--- src/rtl/cc_reorder_merge_unit_if.sv ---
// Bus bundle for cc_reorder_merge_unit: MEM R channel, hit flag/data writers, INCT R channel, counters.
interface cc_reorder_merge_unit_if #(
  parameter int DATA_WIDTH = 64,
  parameter int BURST_LEN  = 8
);
  localparam int OFS_W  = $clog2(BURST_LEN);
  localparam int LINE_W = DATA_WIDTH * BURST_LEN;
  localparam int HENT_W = OFS_W + LINE_W;

  logic [DATA_WIDTH-1:0] mem_rdata_i;
  logic                  mem_rlast_i;
  logic                  mem_rvalid_i;
  logic                  mem_rready_o;
  logic                  hit_flag_fifo_afull_o;
  logic                  hit_flag_fifo_wren_i;
  logic                  hit_flag_fifo_wdata_i;
  logic                  hit_data_fifo_afull_o;
  logic                  hit_data_fifo_wren_i;
  logic [HENT_W-1:0]     hit_data_fifo_wdata_i;
  logic [DATA_WIDTH-1:0] inct_rdata_o;
  logic                  inct_rlast_o;
  logic                  inct_rvalid_o;
  logic                  inct_rready_i;
  logic [31:0]           hit_cnt_o;
  logic [31:0]           miss_cnt_o;

  modport slave (
    input  mem_rdata_i, mem_rlast_i, mem_rvalid_i,
    output mem_rready_o,
    output hit_flag_fifo_afull_o,
    input  hit_flag_fifo_wren_i, hit_flag_fifo_wdata_i,
    output hit_data_fifo_afull_o,
    input  hit_data_fifo_wren_i, hit_data_fifo_wdata_i,
    output inct_rdata_o, inct_rlast_o, inct_rvalid_o,
    input  inct_rready_i,
    output hit_cnt_o, miss_cnt_o
  );

  modport master (
    output mem_rdata_i, mem_rlast_i, mem_rvalid_i,
    input  mem_rready_o,
    input  hit_flag_fifo_afull_o,
    output hit_flag_fifo_wren_i, hit_flag_fifo_wdata_i,
    input  hit_data_fifo_afull_o,
    output hit_data_fifo_wren_i, hit_data_fifo_wdata_i,
    input  inct_rdata_o, inct_rlast_o, inct_rvalid_o,
    output inct_rready_i,
    input  hit_cnt_o, miss_cnt_o
  );
endinterface

--- src/rtl/cc_reorder_merge_unit.sv ---
// In-order merge of hit lines (critical-word-first) and MEM miss bursts onto the INCT R channel.
// Optional performance counters: define CC_RMU_PERF_CNT_EN.
module cc_rmu_fifo #(
  parameter int W     = 1,
  parameter int DEPTH = 4,
  parameter int AFULL = 2
) (
  input  logic         clk,
  input  logic         rst_n,
  input  logic         push,
  input  logic [W-1:0] wdata,
  input  logic         pop,
  output logic [W-1:0] rdata,
  output logic         empty,
  output logic         afull
);
  localparam int AW  = $clog2(DEPTH);
  localparam int THR = DEPTH - AFULL;

  logic [W-1:0] mem [DEPTH];
  logic [AW:0]  wr_ptr, rd_ptr, wr_nxt, rd_nxt, cnt_nxt;
  logic         full, push_ok, pop_ok;

  assign empty   = (wr_ptr == rd_ptr);
  assign full    = (wr_ptr == {~rd_ptr[AW], rd_ptr[AW-1:0]});
  assign pop_ok  = pop && !empty;
  // a full FIFO still takes a write when the head leaves in the same cycle
  assign push_ok = push && (!full || pop_ok);
  assign wr_nxt  = wr_ptr + (AW+1)'(push_ok);
  assign rd_nxt  = rd_ptr + (AW+1)'(pop_ok);
  assign cnt_nxt = wr_nxt - rd_nxt;
  assign rdata   = mem[rd_ptr[AW-1:0]];

  always_ff @(posedge clk) begin
    if (push_ok) mem[wr_ptr[AW-1:0]] <= wdata;
  end

  always_ff @(posedge clk or negedge rst_n) begin
    if (!rst_n) begin
      wr_ptr <= '0;
      rd_ptr <= '0;
      afull  <= 1'b0;
    end else begin
      wr_ptr <= wr_nxt;
      rd_ptr <= rd_nxt;
      afull  <= (int'(cnt_nxt) >= THR);
    end
  end
endmodule

// state | meaning
// IDLE  | no burst in flight, waiting for a flag
// MISS  | MEM R burst passed straight through to INCT
// HIT   | head hit line streamed from the hit data FIFO
module cc_reorder_merge_unit #(
  parameter int DATA_WIDTH  = 64,
  parameter int BURST_LEN   = 8,
  parameter int FLAG_DEPTH  = 4,
  parameter int FLAG_AFULL  = 2,
  parameter int HDATA_DEPTH = 2,
  parameter int HDATA_AFULL = 1
) (
  input logic                    clk,
  input logic                    rst_n,
  cc_reorder_merge_unit_if.slave bus
);
  localparam int OFS_W  = $clog2(BURST_LEN);
  localparam int LINE_W = DATA_WIDTH * BURST_LEN;
  localparam int HENT_W = OFS_W + LINE_W;
  localparam logic [1:0] IDLE = 2'd0;
  localparam logic [1:0] MISS = 2'd1;
  localparam logic [1:0] HIT  = 2'd2;
  localparam logic [OFS_W-1:0] CNT_LAST = OFS_W'(BURST_LEN - 1);

  logic [1:0]            state, state_nxt;
  logic [OFS_W-1:0]      cnt, cnt_nxt, word_idx;
  logic                  flag_head, flag_empty, flag_pop;
  logic [HENT_W-1:0]     hent;
  logic                  hdata_empty, hdata_pop;
  logic                  burst_end;
  logic [DATA_WIDTH-1:0] words [BURST_LEN];
  logic [DATA_WIDTH-1:0] rdata;
  logic                  rvalid, rlast, mrdy;

  cc_rmu_fifo #(.W(1), .DEPTH(FLAG_DEPTH), .AFULL(FLAG_AFULL)) u_flag_fifo (
    .clk   (clk),
    .rst_n (rst_n),
    .push  (bus.hit_flag_fifo_wren_i),
    .wdata (bus.hit_flag_fifo_wdata_i),
    .pop   (flag_pop),
    .rdata (flag_head),
    .empty (flag_empty),
    .afull (bus.hit_flag_fifo_afull_o)
  );

  cc_rmu_fifo #(.W(HENT_W), .DEPTH(HDATA_DEPTH), .AFULL(HDATA_AFULL)) u_hdata_fifo (
    .clk   (clk),
    .rst_n (rst_n),
    .push  (bus.hit_data_fifo_wren_i),
    .wdata (bus.hit_data_fifo_wdata_i),
    .pop   (hdata_pop),
    .rdata (hent),
    .empty (hdata_empty),
    .afull (bus.hit_data_fifo_afull_o)
  );

  always_comb begin
    for (int k = 0; k < BURST_LEN; k++) words[k] = hent[k*DATA_WIDTH +: DATA_WIDTH];
  end

  // critical-word-first: offset wraps naturally in OFS_W bits
  assign word_idx = hent[HENT_W-1:LINE_W] + cnt;

  always_comb begin
    state_nxt = state;
    cnt_nxt   = cnt;
    flag_pop  = 1'b0;
    hdata_pop = 1'b0;
    burst_end = 1'b0;
    rvalid    = 1'b0;
    rdata     = '0;
    rlast     = 1'b0;
    mrdy      = 1'b0;
    case (state)
      MISS: begin
        rvalid    = bus.mem_rvalid_i;
        rdata     = bus.mem_rdata_i;
        rlast     = bus.mem_rlast_i;
        mrdy      = bus.inct_rready_i;
        burst_end = bus.mem_rvalid_i && bus.inct_rready_i && bus.mem_rlast_i;
      end
      HIT: begin
        rvalid = !hdata_empty;
        rdata  = words[word_idx];
        rlast  = rvalid && (cnt == CNT_LAST);
        if (rvalid && bus.inct_rready_i) begin
          if (rlast) begin
            cnt_nxt   = '0;
            hdata_pop = 1'b1;
            burst_end = 1'b1;
          end else begin
            cnt_nxt = cnt + OFS_W'(1);
          end
        end
      end
      default: ;
    endcase
    // back-to-back bursts: next flag is taken on the last beat, no bubble
    if ((state == IDLE) || burst_end) begin
      if (!flag_empty) begin
        flag_pop  = 1'b1;
        state_nxt = flag_head ? HIT : MISS;
      end else if (burst_end) begin
        state_nxt = IDLE;
      end
    end
  end

  always_ff @(posedge clk or negedge rst_n) begin
    if (!rst_n) begin
      state <= IDLE;
      cnt   <= '0;
    end else begin
      state <= state_nxt;
      cnt   <= cnt_nxt;
    end
  end

  assign bus.inct_rvalid_o = rvalid;
  assign bus.inct_rdata_o  = rdata;
  assign bus.inct_rlast_o  = rlast;
  assign bus.mem_rready_o  = mrdy;

`ifdef CC_RMU_PERF_CNT_EN
  logic [31:0] hit_cnt, miss_cnt;

  always_ff @(posedge clk or negedge rst_n) begin
    if (!rst_n) begin
      hit_cnt  <= '0;
      miss_cnt <= '0;
    end else if (burst_end) begin
      if (state == HIT && hit_cnt != 32'hFFFF_FFFF)  hit_cnt  <= hit_cnt + 32'd1;
      if (state == MISS && miss_cnt != 32'hFFFF_FFFF) miss_cnt <= miss_cnt + 32'd1;
    end
  end

  assign bus.hit_cnt_o  = hit_cnt;
  assign bus.miss_cnt_o = miss_cnt;
`else
  assign bus.hit_cnt_o  = '0;
  assign bus.miss_cnt_o = '0;
`endif
endmodule

--- src/flat_wrapper.sv ---
// flat-port wrapper written by rule: the top's interface ports become plain ports
module cc_reorder_merge_unit_flat 
#(
  parameter int DATA_WIDTH  = 64,
  parameter int BURST_LEN   = 8,
  parameter int FLAG_DEPTH  = 4,
  parameter int FLAG_AFULL  = 2,
  parameter int HDATA_DEPTH = 2,
  parameter int HDATA_AFULL = 1
)
  (clk, rst_n, bus_mem_rdata_i, bus_mem_rlast_i, bus_mem_rvalid_i, bus_mem_rready_o, bus_hit_flag_fifo_afull_o, bus_hit_flag_fifo_wren_i, bus_hit_flag_fifo_wdata_i, bus_hit_data_fifo_afull_o, bus_hit_data_fifo_wren_i, bus_hit_data_fifo_wdata_i, bus_inct_rdata_o, bus_inct_rlast_o, bus_inct_rvalid_o, bus_inct_rready_i, bus_hit_cnt_o, bus_miss_cnt_o);
  cc_reorder_merge_unit_if #(.DATA_WIDTH(DATA_WIDTH), .BURST_LEN(BURST_LEN)) bus_i ();
  input logic clk;
  input logic rst_n;
  input wire logic [$bits(bus_i.mem_rdata_i)-1:0] bus_mem_rdata_i;
  input wire logic [$bits(bus_i.mem_rlast_i)-1:0] bus_mem_rlast_i;
  input wire logic [$bits(bus_i.mem_rvalid_i)-1:0] bus_mem_rvalid_i;
  output wire logic [$bits(bus_i.mem_rready_o)-1:0] bus_mem_rready_o;
  output wire logic [$bits(bus_i.hit_flag_fifo_afull_o)-1:0] bus_hit_flag_fifo_afull_o;
  input wire logic [$bits(bus_i.hit_flag_fifo_wren_i)-1:0] bus_hit_flag_fifo_wren_i;
  input wire logic [$bits(bus_i.hit_flag_fifo_wdata_i)-1:0] bus_hit_flag_fifo_wdata_i;
  output wire logic [$bits(bus_i.hit_data_fifo_afull_o)-1:0] bus_hit_data_fifo_afull_o;
  input wire logic [$bits(bus_i.hit_data_fifo_wren_i)-1:0] bus_hit_data_fifo_wren_i;
  input wire logic [$bits(bus_i.hit_data_fifo_wdata_i)-1:0] bus_hit_data_fifo_wdata_i;
  output wire logic [$bits(bus_i.inct_rdata_o)-1:0] bus_inct_rdata_o;
  output wire logic [$bits(bus_i.inct_rlast_o)-1:0] bus_inct_rlast_o;
  output wire logic [$bits(bus_i.inct_rvalid_o)-1:0] bus_inct_rvalid_o;
  input wire logic [$bits(bus_i.inct_rready_i)-1:0] bus_inct_rready_i;
  output wire logic [$bits(bus_i.hit_cnt_o)-1:0] bus_hit_cnt_o;
  output wire logic [$bits(bus_i.miss_cnt_o)-1:0] bus_miss_cnt_o;
  assign bus_i.mem_rdata_i = bus_mem_rdata_i;
  assign bus_i.mem_rlast_i = bus_mem_rlast_i;
  assign bus_i.mem_rvalid_i = bus_mem_rvalid_i;
  assign bus_mem_rready_o = bus_i.mem_rready_o;
  assign bus_hit_flag_fifo_afull_o = bus_i.hit_flag_fifo_afull_o;
  assign bus_i.hit_flag_fifo_wren_i = bus_hit_flag_fifo_wren_i;
  assign bus_i.hit_flag_fifo_wdata_i = bus_hit_flag_fifo_wdata_i;
  assign bus_hit_data_fifo_afull_o = bus_i.hit_data_fifo_afull_o;
  assign bus_i.hit_data_fifo_wren_i = bus_hit_data_fifo_wren_i;
  assign bus_i.hit_data_fifo_wdata_i = bus_hit_data_fifo_wdata_i;
  assign bus_inct_rdata_o = bus_i.inct_rdata_o;
  assign bus_inct_rlast_o = bus_i.inct_rlast_o;
  assign bus_inct_rvalid_o = bus_i.inct_rvalid_o;
  assign bus_i.inct_rready_i = bus_inct_rready_i;
  assign bus_hit_cnt_o = bus_i.hit_cnt_o;
  assign bus_miss_cnt_o = bus_i.miss_cnt_o;
  cc_reorder_merge_unit #(.DATA_WIDTH(DATA_WIDTH), .BURST_LEN(BURST_LEN), .FLAG_DEPTH(FLAG_DEPTH), .FLAG_AFULL(FLAG_AFULL), .HDATA_DEPTH(HDATA_DEPTH), .HDATA_AFULL(HDATA_AFULL)) u_core (.clk(clk), .rst_n(rst_n), .bus(bus_i));
endmodule
--- config.mk ---
export PLATFORM = ihp-sg13g2
export DESIGN_NAME = cc_reorder_merge_unit_flat
export DESIGN_NICKNAME = d
export VERILOG_FILES = /design/src/rtl/cc_reorder_merge_unit_if.sv /design/src/rtl/cc_reorder_merge_unit.sv /design/src/flat_wrapper.sv
export SDC_FILE = /design/constraint.sdc
export NUM_CORES = 1
export LEC_CHECK = 0
export BUFFER_PORTS_ARGS = -buffer_cell sg13g2_buf_2
export CAP_MARGIN = 20
export CORE_MARGIN = 30
export CORE_UTILIZATION = 40
export DETAILED_ROUTE_END_ITERATION = 8
export GPL_TIMING_DRIVEN = 0
export SETUP_SLACK_MARGIN = 0.05
export SKIP_CTS_REPAIR_TIMING = 1
export SLEW_MARGIN = 20
export SYNTH_ARGS = -nofsm -noshare
export SYNTH_HDL_FRONTEND = slang
export SYNTH_SLANG_ARGS = --single-unit
--- constraint.sdc ---
create_clock -name clk -period 1.6 [get_ports clk]
set_input_delay 0.08 -clock clk [delete_from_list [all_inputs] [get_ports clk]]
set_output_delay 0.08 -clock clk [all_outputs]
set_load 0.01 [all_outputs]
==> flow_summary_export.csv, run 1 <==
group,metric,value,unit
yosys,synth_area_leader_cell,"dfrbpq_1",
final_layout,multiInputGateArea,33940,µm²
yosys,yosys.cell_types.count,35,
detailed_routing,drt-initial-drc-count,1489,
timing,tns,-461550,ps
yosys,synth_area,90090,µm²
final_layout,regArea,51490,µm²
grt,use_metal3,19.93,%
grt,busiest_layer,"Metal2",
yosys,ys_top_cells_by_count,"mux2_1, dfrbpq_1, mux4_1, nand2_1, buf_1",
clocking,cts-root-buf,"buf_16",
final_layout,area_delta_synth_final,37.98,%
clocking,cts_inserted_buffers,181,
final_layout,drive_gt1_share,21.20,%
clocking,cts_tree,"done",
detailed_routing,drc,0,
die,die_w,534.6,µm
yosys,ys_ff_latch,1051,
detailed_routing,vias_per_cell,5.660,
timing,setup_ws,-920.2,ps
die,rows,125,
placement,portBuffers,653,
timing,period_minus_slack,2520,ps
die,die_h,534.6,µm
yosys,yosysMostFrequentCell,"mux2_1",
worst_setup_path,worstPathArrival,2440,ps
grt,grt_use_metal2,23.21,%
yosys,yosys.area.top_type_share,57.15,%
worst_setup_path,worstSetupEndpointType,"output pin",
timing,fin_skew,9.862,ps
detailed_routing,drt-total-wl,251500,µm
grt,grt_max_degree,17,
clocking,htree_levels,5,
grt,grt_pass1_wl,326300,µm
placement,place_inst,5035,
timing,drv_fanout,1,
timing,worstMarginPinSlew,419.6,ps
die,num_tap_cells,0,
worst_setup_path,crit_path_start_kind,"flop",
detailed_routing,route.metal3.wl,125700,µm
final_layout,fill_cells,10950,
detailed_routing,wirelength_metal2,121300,µm
die,start_util,40.20,%
job,max-cap-violations,0,
timing,period_share,157.5,%
placement,place.detailed.hpwl,202600,µm
worst_setup_path,critical_path_class,"reg2out",
die,core,224100,µm²
worst_setup_path,required,1520,ps
status,outcome,"finished, violations left",
clocking,cts_buffer_depth,4,
detailed_routing,vias,32620,
yosys,syn_inst,3089,
die,die_area,285800,µm²
yosys,ys.flop_type,"dfrbpq_1",
status,violations,"fanout limit, setup timing",
timing,max_slew_margin,83.26,%
yosys,avgSynthCellArea,29.16,µm²
grt,grt_antenna_before_repair,9,
final_layout,instances_no_fill,5763,
clocking,cts.sink_count,1051,
grt,grt_pass1_vias,33480,
grt,grt_usage,10.74,%
grt,overflow,0,
detailed_routing,wl_metal4,4303,µm
timing,setup_viol,1097,
final_layout,final_nets,6344,
yosys,synth_area_leaders,"dfrbpq_1, mux2_1, mux4_1",
clocking,path_clk_slew,20,ps
worst_setup_path,crit_fanout,8,
die,io_pins,720,
detailed_routing,dr.pass1.iters,4,
clocking,clk_latency,420,ps
timing,clock.fmax,0.3968,GHz
timing,drv_slew,0,
grt,use_metal4,0.04314,%
detailed_routing,ant_nets,0,
min_path,hold_path_class,"in2reg",
placement,routabilityCongestion,0.5851,
yosys,yosysWarnings,1,
timing,finalHoldViolations,0,
yosys,yosysSeqAreaShare,57.15,%
placement,post-place-ws,-1578,ps
detailed_routing,wl_per_cell,43.63,µm
timing,grt_setup_unrepaired,"yes",
-- critical path, stage by stage (launching register included) --
cell and delay (ps):
dfrbpq_1 180, buf_8 80, buf_16 70, mux2_1 160, buf_2 100, a21oi_1 80
o21ai_1 110, xnor2_1 130, nor2b_2 110, buf_8 100, buf_16 90, buf_16 80
buf_4 110, a22oi_1 350, nand2_2 150, buf_8 110
-- area by class of cell --
type                       count  area share, %
buffer                       304          4.290
timing repair buffer        1389          13.74
multi-input combinational   1724          27.30
tie                         1098          6.411
antenna                        3        0.01314
clock buffer                 186          6.787
inverter                       8        0.03941
sequential                  1051          41.42
-- cell families (layout without fill, tap and decap cells) --
group | count (synthesis) | in the layout | share of synthesized area [%]
AOI/OAI and AO/OA | 93 | 93 | 1.129
xor gates and xnor gates | 24 | 24 | 0.3867
other | 2 | 1101 | 0.01611
DFF | 1051 | 1051 | 57.15
buffers and inverters | 312 | 1887 | 5.370
and+or+nand+nor | 184 | 184 | 1.589
muxes | 1423 | 1423 | 34.35
-- layer usage --
layer	vias up	share of wire, %
Metal3	481	50
Metal2	15310	48
Metal5	-	0.064
Metal1	16800	-
Metal4	20	1.7
-- through the flow --
| step | util, % | hold slack [ps] | cell area (µm²) |
|---|---|---|---|
| 4_1_cts | 50.80 | -278.5 | 113800 |
| 3_5_place_dp | 47.03 | 278.2 | 105400 |
| 3_3_place_gp | 46.40 | 276.3 | 104000 |
| 2_1_floorplan | - | 177.0 | 98040 |
| 5_1_grt | 55.47 | 5.561 | 124300 |
| 6_report | 55.47 | 89.10 | 124300 |
-- flip-flops by register name, indices dropped and copies added (netlist names) --
signal                      count
u_core.u_hdata_fifo.mem      1030
u_core.u_hdata_fifo.wr_ptr      2
u_core.u_flag_fifo.afull        1
u_core.u_flag_fifo.mem          4
u_core.u_flag_fifo.rd_ptr       3
u_core.u_hdata_fifo.rd_ptr      2
u_core.u_hdata_fifo.afull       1
u_core.state                    2
u_core.u_flag_fifo.wr_ptr       3
u_core.cnt                      3
-- placed cells by master (no fill, tap or decap), types with 95 or more instances in the layout --
cell type / instances
buf_1: 225
buf_16: 236
buf_2: 714
buf_8: 95
dfrbpq_1: 1051
dlygate4sd3_1: 522
mux2_1: 1106
mux4_1: 257
nand2_1: 119
tiehi: 1034
-- final timing paths --
path	startpoint	slack [ps]	cells past startpoint	end
min in group asynchronous	rst_n	420	3	u_core.u_flag_fifo.wr_ptr[0]$_DFF_PN0_
max in group asynchronous	rst_n	860	4	u_core.cnt[2]$_DFFE_PN0P_
worst max-delay path	u_core.u_hdata_fifo.rd_ptr[0]$_DFF_PN0_	-920	15	bus_inct_rdata_o[27]
worst min register to register	u_core.u_hdata_fifo.rd_ptr[1]$_DFF_PN0_	280	1	u_core.u_hdata_fifo.rd_ptr[1]$_DFF_PN0_
worst min-delay path	bus_hit_data_fifo_wren_i	90	4	u_core.u_hdata_fifo.afull$_DFF_PN0_
worst max register to register	u_core.u_hdata_fifo.rd_ptr[0]$_DFF_PN0_	-710	15	u_core.u_hdata_fifo.mem[0][261]$_DFFE_PP_
Power of run 1 is not shown: default switching activity piles up to over one toggle a cycle in this logic, so the estimate is an artifact.
==> run 2: changes to the inputs <==
--- a/config.mk
+++ b/config.mk
@@ -11,6 +11,7 @@
 export CORE_UTILIZATION = 40
 export DETAILED_ROUTE_END_ITERATION = 8
 export GPL_TIMING_DRIVEN = 0
+export MAX_ROUTING_LAYER = Metal4
 export SETUP_SLACK_MARGIN = 0.05
 export SKIP_CTS_REPAIR_TIMING = 1
 export SLEW_MARGIN = 20
==> run 2 against run 1 <==
The run still ends with fanout limit, setup timing unresolved. Routed wire length is 0.17% higher. Flip-flop and latch count unchanged. Fmax rose by 1.6%. Critical path depth stayed put. Via count is 0.27% higher. Largest cell class unchanged. Highest routed layer is now Metal4.
==> flow_summary_export.csv, run 2 (synthesis gave the netlist of run 1 again) <==
group,metric,value,unit
status,outcome,"finished, violations left",
status,violations,"fanout limit, setup timing",
detailed_routing,wl_per_cell,43.47,µm
clocking,path_clk_slew,20,ps
worst_setup_path,required,1520,ps
detailed_routing,dr.pass1.iters,5,
worst_setup_path,critPathMaxStageDelay,330,ps
final_layout,drive_gt1_share,21.48,%
worst_setup_path,crit_chain,"buf_8, buf_16, mux2_1, buf_2, a21oi_1, o21ai_1, xnor2_1, nor2b_2, buf_8, buf_16, buf_16, buf_4, a22oi_1, nand2_2, buf_8",
detailed_routing,drt-total-wl,251900,µm
worst_setup_path,r2r_slack,-680,ps
timing,max_slew_margin,84.06,%
timing,period_minus_slack,2480,ps
detailed_routing,ant_nets,0,
clocking,clk_latency,420,ps
detailed_routing,drt-initial-drc-count,1586,
timing,fin_skew,8.949,ps
final_layout,mostFrequentLayoutCell,"mux2_1",
worst_setup_path,crit_fanout,8,
worst_setup_path,worstPathArrival,2400,ps
placement,place.detailed.hpwl,202600,µm
final_layout,final_nets,6366,
final_layout,final_area,125000,µm²
die,die_area,285800,µm²
worst_setup_path,path_buf_inv,8,
die,die_w,534.6,µm
clocking,cts.sink_count,1051,
clocking,cts_inserted_buffers,181,
grt,overflow,0,
worst_setup_path,r2r-end,"u_core.u_hdata_fifo.mem[1][65]$_DFFE_PP_",
clocking,htree_levels,5,
worst_setup_path,rr_startpoint,"u_core.u_hdata_fifo.rd_ptr[0]$_DFF_PN0_",
grt,grt_antenna_before_repair,12,
grt,grt_max_degree,17,
placement,routabilityCongestion,0.7336,
min_path,hold_depth,4,
job,max-cap-violations,0,
grt,grt_usage,14.81,%
placement,portBuffers,653,
worst_setup_path,crit_path_top_delay_cell,"a22oi_1",
final_layout,layout_common_cells,"mux2_1, dfrbpq_1, tiehi",
detailed_routing,route.metal3.wl,125700,µm
die,core,224100,µm²
detailed_routing,drc,0,
final_layout,utilization,55.79,%
clocking,cts-root-buf,"buf_16",
grt,grt_pass1_wl,326900,µm
timing,grt_setup_unrepaired,"yes",
clocking,cts_buffer_depth,4,
min_path,hold_end,"u_core.u_hdata_fifo.afull$_DFF_PN0_",
final_layout,largest_reg_flops,1030,
detailed_routing,wl_metal4,3966,µm
final_layout,fill_cells,10920,
timing,setup_ws,-880.0,ps
timing,drv_fanout,1,
die,start_util,40.20,%
min_path,hold_path_class,"in2reg",
die,rows,125,
die,die_h,534.6,µm
timing,finalHoldViolations,0,
timing,drv_slew,0,
clocking,cts_tree,"done",
timing,worstMarginPinSlew,399.7,ps
min_path,hp-start,"bus_hit_data_fifo_wren_i",
timing,tns,-561700,ps
timing,period_share,155.0,%
die,io_pins,720,
detailed_routing,vias,32710,
final_layout,area_delta_synth_final,38.78,%
worst_setup_path,crit_path_start_kind,"flop",
worst_setup_path,cpLargestDelayFamily,"buffers and inverters",
timing,clock.fmax,0.4032,GHz
worst_setup_path,critical_path_class,"reg2out",
timing,setup_viol,1102,
die,num_tap_cells,0,
worst_setup_path,worstSetupEndpointType,"output pin",
detailed_routing,vias_per_cell,5.644,
placement,place_area,105400,µm²
grt,grt_pass1_vias,33680,
detailed_routing,wirelength_metal2,122200,µm
worst_setup_path,reg2reg_depth,18,
==> run 2: changes by cell type in the layout (fill, tap and decap cells not counted), sizes merged <==
cell,delta
antennanp,+10
dlygate4sd3,-1
buf,+23
==> run 2: worst register-to-register path, stage by stage, from the launching register on <==
cell and delay (ps):
dfrbpq_1 180, buf_8 80, buf_16 80, buf_1 80, xnor2_1 130, a21oi_2 110, buf_8 90, nand2_2 50
buf_8 90, buf_8 70, inv_4 20, nor2_2 30, a21oi_2 110, buf_8 120, buf_1 80, buf_8 110
buf_4 130, buf_1 340, mux2_1 250
==> run 2: final cells by class <==
type                    count  area, µm²  share of cell area (%)
tie cells                1098       7969                   6.374
inverters                   8      48.99                 0.03918
diodes                     13      70.76                 0.05660
flip-flops and latches   1051      51490                   41.18
multi-input cells        1724      33960                   27.17
repair buffers           1411      17540                   14.03
clock buffers             186       8437                   6.748
plain buffers             304       5507                   4.405
==> run 2: metrics by stage <==
stage / std cells / setup slack (ps) / hold WS (ps)
floorplan: 4185 / 128.3 / 177.0
global route: 5794 / -1146 / 6.917
CTS: 5221 / -2054 / -278.5
detailed placement: 5035 / -1578 / 278.2
finish: 5795 / -880.0 / 99.66
global placement: 4838 / -831.6 / 276.3
==> run 2: worst max path at each step <==
stage | end | startpoint | cells past startpoint | slack [ps]
finish | bus_inct_rdata_o[27] | u_core.u_hdata_fifo.rd_ptr[0]$_DFF_PN0_ | 15 | -880
global route | bus_inct_rdata_o[25] | u_core.u_hdata_fifo.rd_ptr[0]$_DFF_PN0_ | 14 | -1150
CTS | bus_inct_rdata_o[24] | u_core.u_hdata_fifo.rd_ptr[0]$_DFF_PN0_ | 15 | -2050
detailed placement | u_core.u_hdata_fifo.mem[1][504]$_DFFE_PP_ | u_core.u_hdata_fifo.rd_ptr[0]$_DFF_PN0_ | 17 | -1580
global placement | bus_inct_rdata_o[25] | u_core.u_hdata_fifo.rd_ptr[0]$_DFF_PN0_ | 12 | -830
floorplan | u_core.u_hdata_fifo.mem[0][183]$_DFFE_PP_ | u_core.u_hdata_fifo.rd_ptr[0]$_DFF_PN0_ | 13 | 130
==> run 2: layer usage <==
| metal | GRT usage [%] | share of wire [%] |
|---|---|---|
| Metal4 | 0.07908 | 1.6 |
| Metal2 | 23.20 | 49 |
| Metal5 | - | 0 |
| Metal3 | 19.92 | 50 |
Power of run 2 is left out for the same reason.
==> run 3: changes to the inputs <==
==> constraint.sdc (replaced) <==
create_clock -name clk -period 2.71 [get_ports clk]
set_input_delay 0.1355 -clock clk [delete_from_list [all_inputs] [get_ports clk]]
set_output_delay 0.1355 -clock clk [all_outputs]
set_load 0.01 [all_outputs]
==> run 3 against run 2 <==
The run ends with fanout limit unresolved. First-iteration DRC count is 2.0% higher. Final cell count is 0.40% lower. Register-to-register slack better by 920 ps. Count of clock-buffer cells in the layout stayed put. Die area stayed put. Core utilization is 0.54 points lower. Final area is 0.96% lower. Global-route usage stayed put.
==> flow_summary_export.csv, run 3 (synthesis gave the netlist of run 1 again) <==
group,metric,value,unit
status,outcome,"finished, violations left",
status,violations,"fanout limit",
grt,grt_pass1_wl,326900,µm
die,core,224100,µm²
clocking,cts.sink_count,1051,
detailed_routing,vias,32530,
detailed_routing,vias_per_cell,5.636,
worst_setup_path,worst-path-stages,15,
job,max-cap-violations,0,
grt,grt_usage,14.81,%
timing,period_minus_slack,2542,ps
clocking,cts_buffer_depth,4,
grt,grt_pass1_vias,33680,
worst_setup_path,critical_path_class,"reg2out",
worst_setup_path,crit_fanout,8,
final_layout,layout_common_cells,"mux2_1, dfrbpq_1, tiehi",
worst_setup_path,path_buf_inv,8,
worst_setup_path,crit_chain,"buf_8, buf_16, mux2_1, buf_2, a21oi_1, o21ai_1, xnor2_1, nor2b_2, buf_8, buf_16, buf_16, buf_4, a22oi_1, nand2_2, buf_8",
worst_setup_path,worstPathArrival,2410,ps
final_layout,mostFrequentLayoutCell,"mux2_1",
grt,grt_max_degree,17,
worst_setup_path,required,2570,ps
clocking,path_clk_slew,20,ps
worst_setup_path,reg2reg_depth,15,
worst_setup_path,critPathMaxStageDelay,330,ps
placement,place.detailed.hpwl,202600,µm
timing,worstMarginPinSlew,426.1,ps
die,rows,125,
final_layout,final_nets,6337,
clocking,cts_inserted_buffers,181,
detailed_routing,dr.pass1.iters,5,
clocking,clk_latency,420,ps
timing,clock.fmax,0.3934,GHz
detailed_routing,wirelength_metal2,121700,µm
grt,grt_antenna_before_repair,12,
worst_setup_path,worstSetupEndpointType,"output pin",
final_layout,drive_gt1_share,20.67,%
timing,max_slew_margin,83.01,%
worst_setup_path,critPathCapture,"bus_inct_rdata_o[27]",
detailed_routing,wl_metal4,4056,µm
worst_setup_path,r2r_slack,240,ps
worst_setup_path,crit_path_top_delay_cell,"a22oi_1",
min_path,hp-start,"bus_mem_rvalid_i",
detailed_routing,drt-total-wl,251300,µm
die,io_pins,720,
worst_setup_path,cp-startpoint,"u_core.u_hdata_fifo.rd_ptr[0]$_DFF_PN0_",
worst_setup_path,rr_startpoint,"u_core.u_hdata_fifo.rd_ptr[0]$_DFF_PN0_",
die,num_tap_cells,0,
detailed_routing,route.metal3.wl,125600,µm
worst_setup_path,r2r-end,"u_core.u_hdata_fifo.mem[0][438]$_DFFE_PP_",
timing,period_share,93.80,%
timing,setup_viol,0,
min_path,hold_path_class,"in2reg",
clocking,cts-root-buf,"buf_16",
placement,routabilityCongestion,0.7336,
detailed_routing,drc,0,
timing,drv_fanout,3,
detailed_routing,drt-initial-drc-count,1617,
clocking,cts_tree,"done",
timing,grt_setup_unrepaired,"yes",
detailed_routing,ant_nets,0,
die,die_w,534.6,µm
die,start_util,40.20,%
timing,drv_slew,0,
timing,fin_skew,10.13,ps
detailed_routing,wl_per_cell,43.55,µm
final_layout,utilization,55.26,%
clocking,htree_levels,5,
placement,portBuffers,653,
worst_setup_path,crit_path_start_kind,"flop",
timing,finalHoldViolations,0,
grt,overflow,0,
worst_setup_path,cpLargestDelayFamily,"buffers and inverters",
die,die_h,534.6,µm
final_layout,largest_reg_flops,1030,
die,die_area,285800,µm²
final_layout,area_delta_synth_final,37.44,%
## run 3: changes by cell type in the layout (fill, tap and decap cells not counted), sizes merged
cell and change:
buf -26, antennanp +6, dlygate4sd3 -3
## run 3: how the worst min path moves through the flow
stage | endpoint | depth (start not counted)
finish | u_core.state[0]$_DFFE_PN0P_ | 4
global route | u_core.u_flag_fifo.wr_ptr[2]$_DFF_PN0_ | 4
CTS | u_core.u_hdata_fifo.mem[1][297]$_DFFE_PP_ | 2
detailed placement | u_core.u_hdata_fifo.rd_ptr[1]$_DFF_PN0_ | 1
global placement | u_core.u_hdata_fifo.wr_ptr[1]$_DFF_PN0_ | 1
floorplan | u_core.cnt[0]$_DFFE_PN0P_ | 0
## run 3: through the flow
step           setup WS, ps  setup TNS, ps  hold slack, ps  std cells  area [µm²]
2_1_floorplan          1238              0           232.5       4185       98040
6_report              167.9              0           72.35       5772      123800
4_1_cts              -999.8         -67350          -223.0       5221      113800
3_5_place_dp         -468.2         -29010           280.5       5035      105400
3_3_place_gp          222.9              0           277.9       4838      104000
5_1_grt              -90.07         -399.8           5.943       5765      123800
## run 3: final cells by class
class	instances	area, µm²
antenna	19	103.4
clock buffer	186	8437
fill	11000	100300
tie	1098	7969
sequential	1051	51490
inverter	8	48.99
timing repair buffer	1382	16670
buffer	304	5202
multi-input combinational	1724	33900
## run 3: worst min-delay path, cell delays in order
cell and delay [ps]:
buf_2 60, nand3_1 100, o21ai_1 80, o21ai_1 40
## run 3: layer usage
layer   track usage (%)  up-vias  part of all wire (%)
Metal5                -        -                     0
Metal4          0.07908        0                   1.6
Metal3            19.92      451                    50
Metal2            23.20    15280                    48
Metal1                -    16800                     -
Power of run 3 is left out for the same reason.
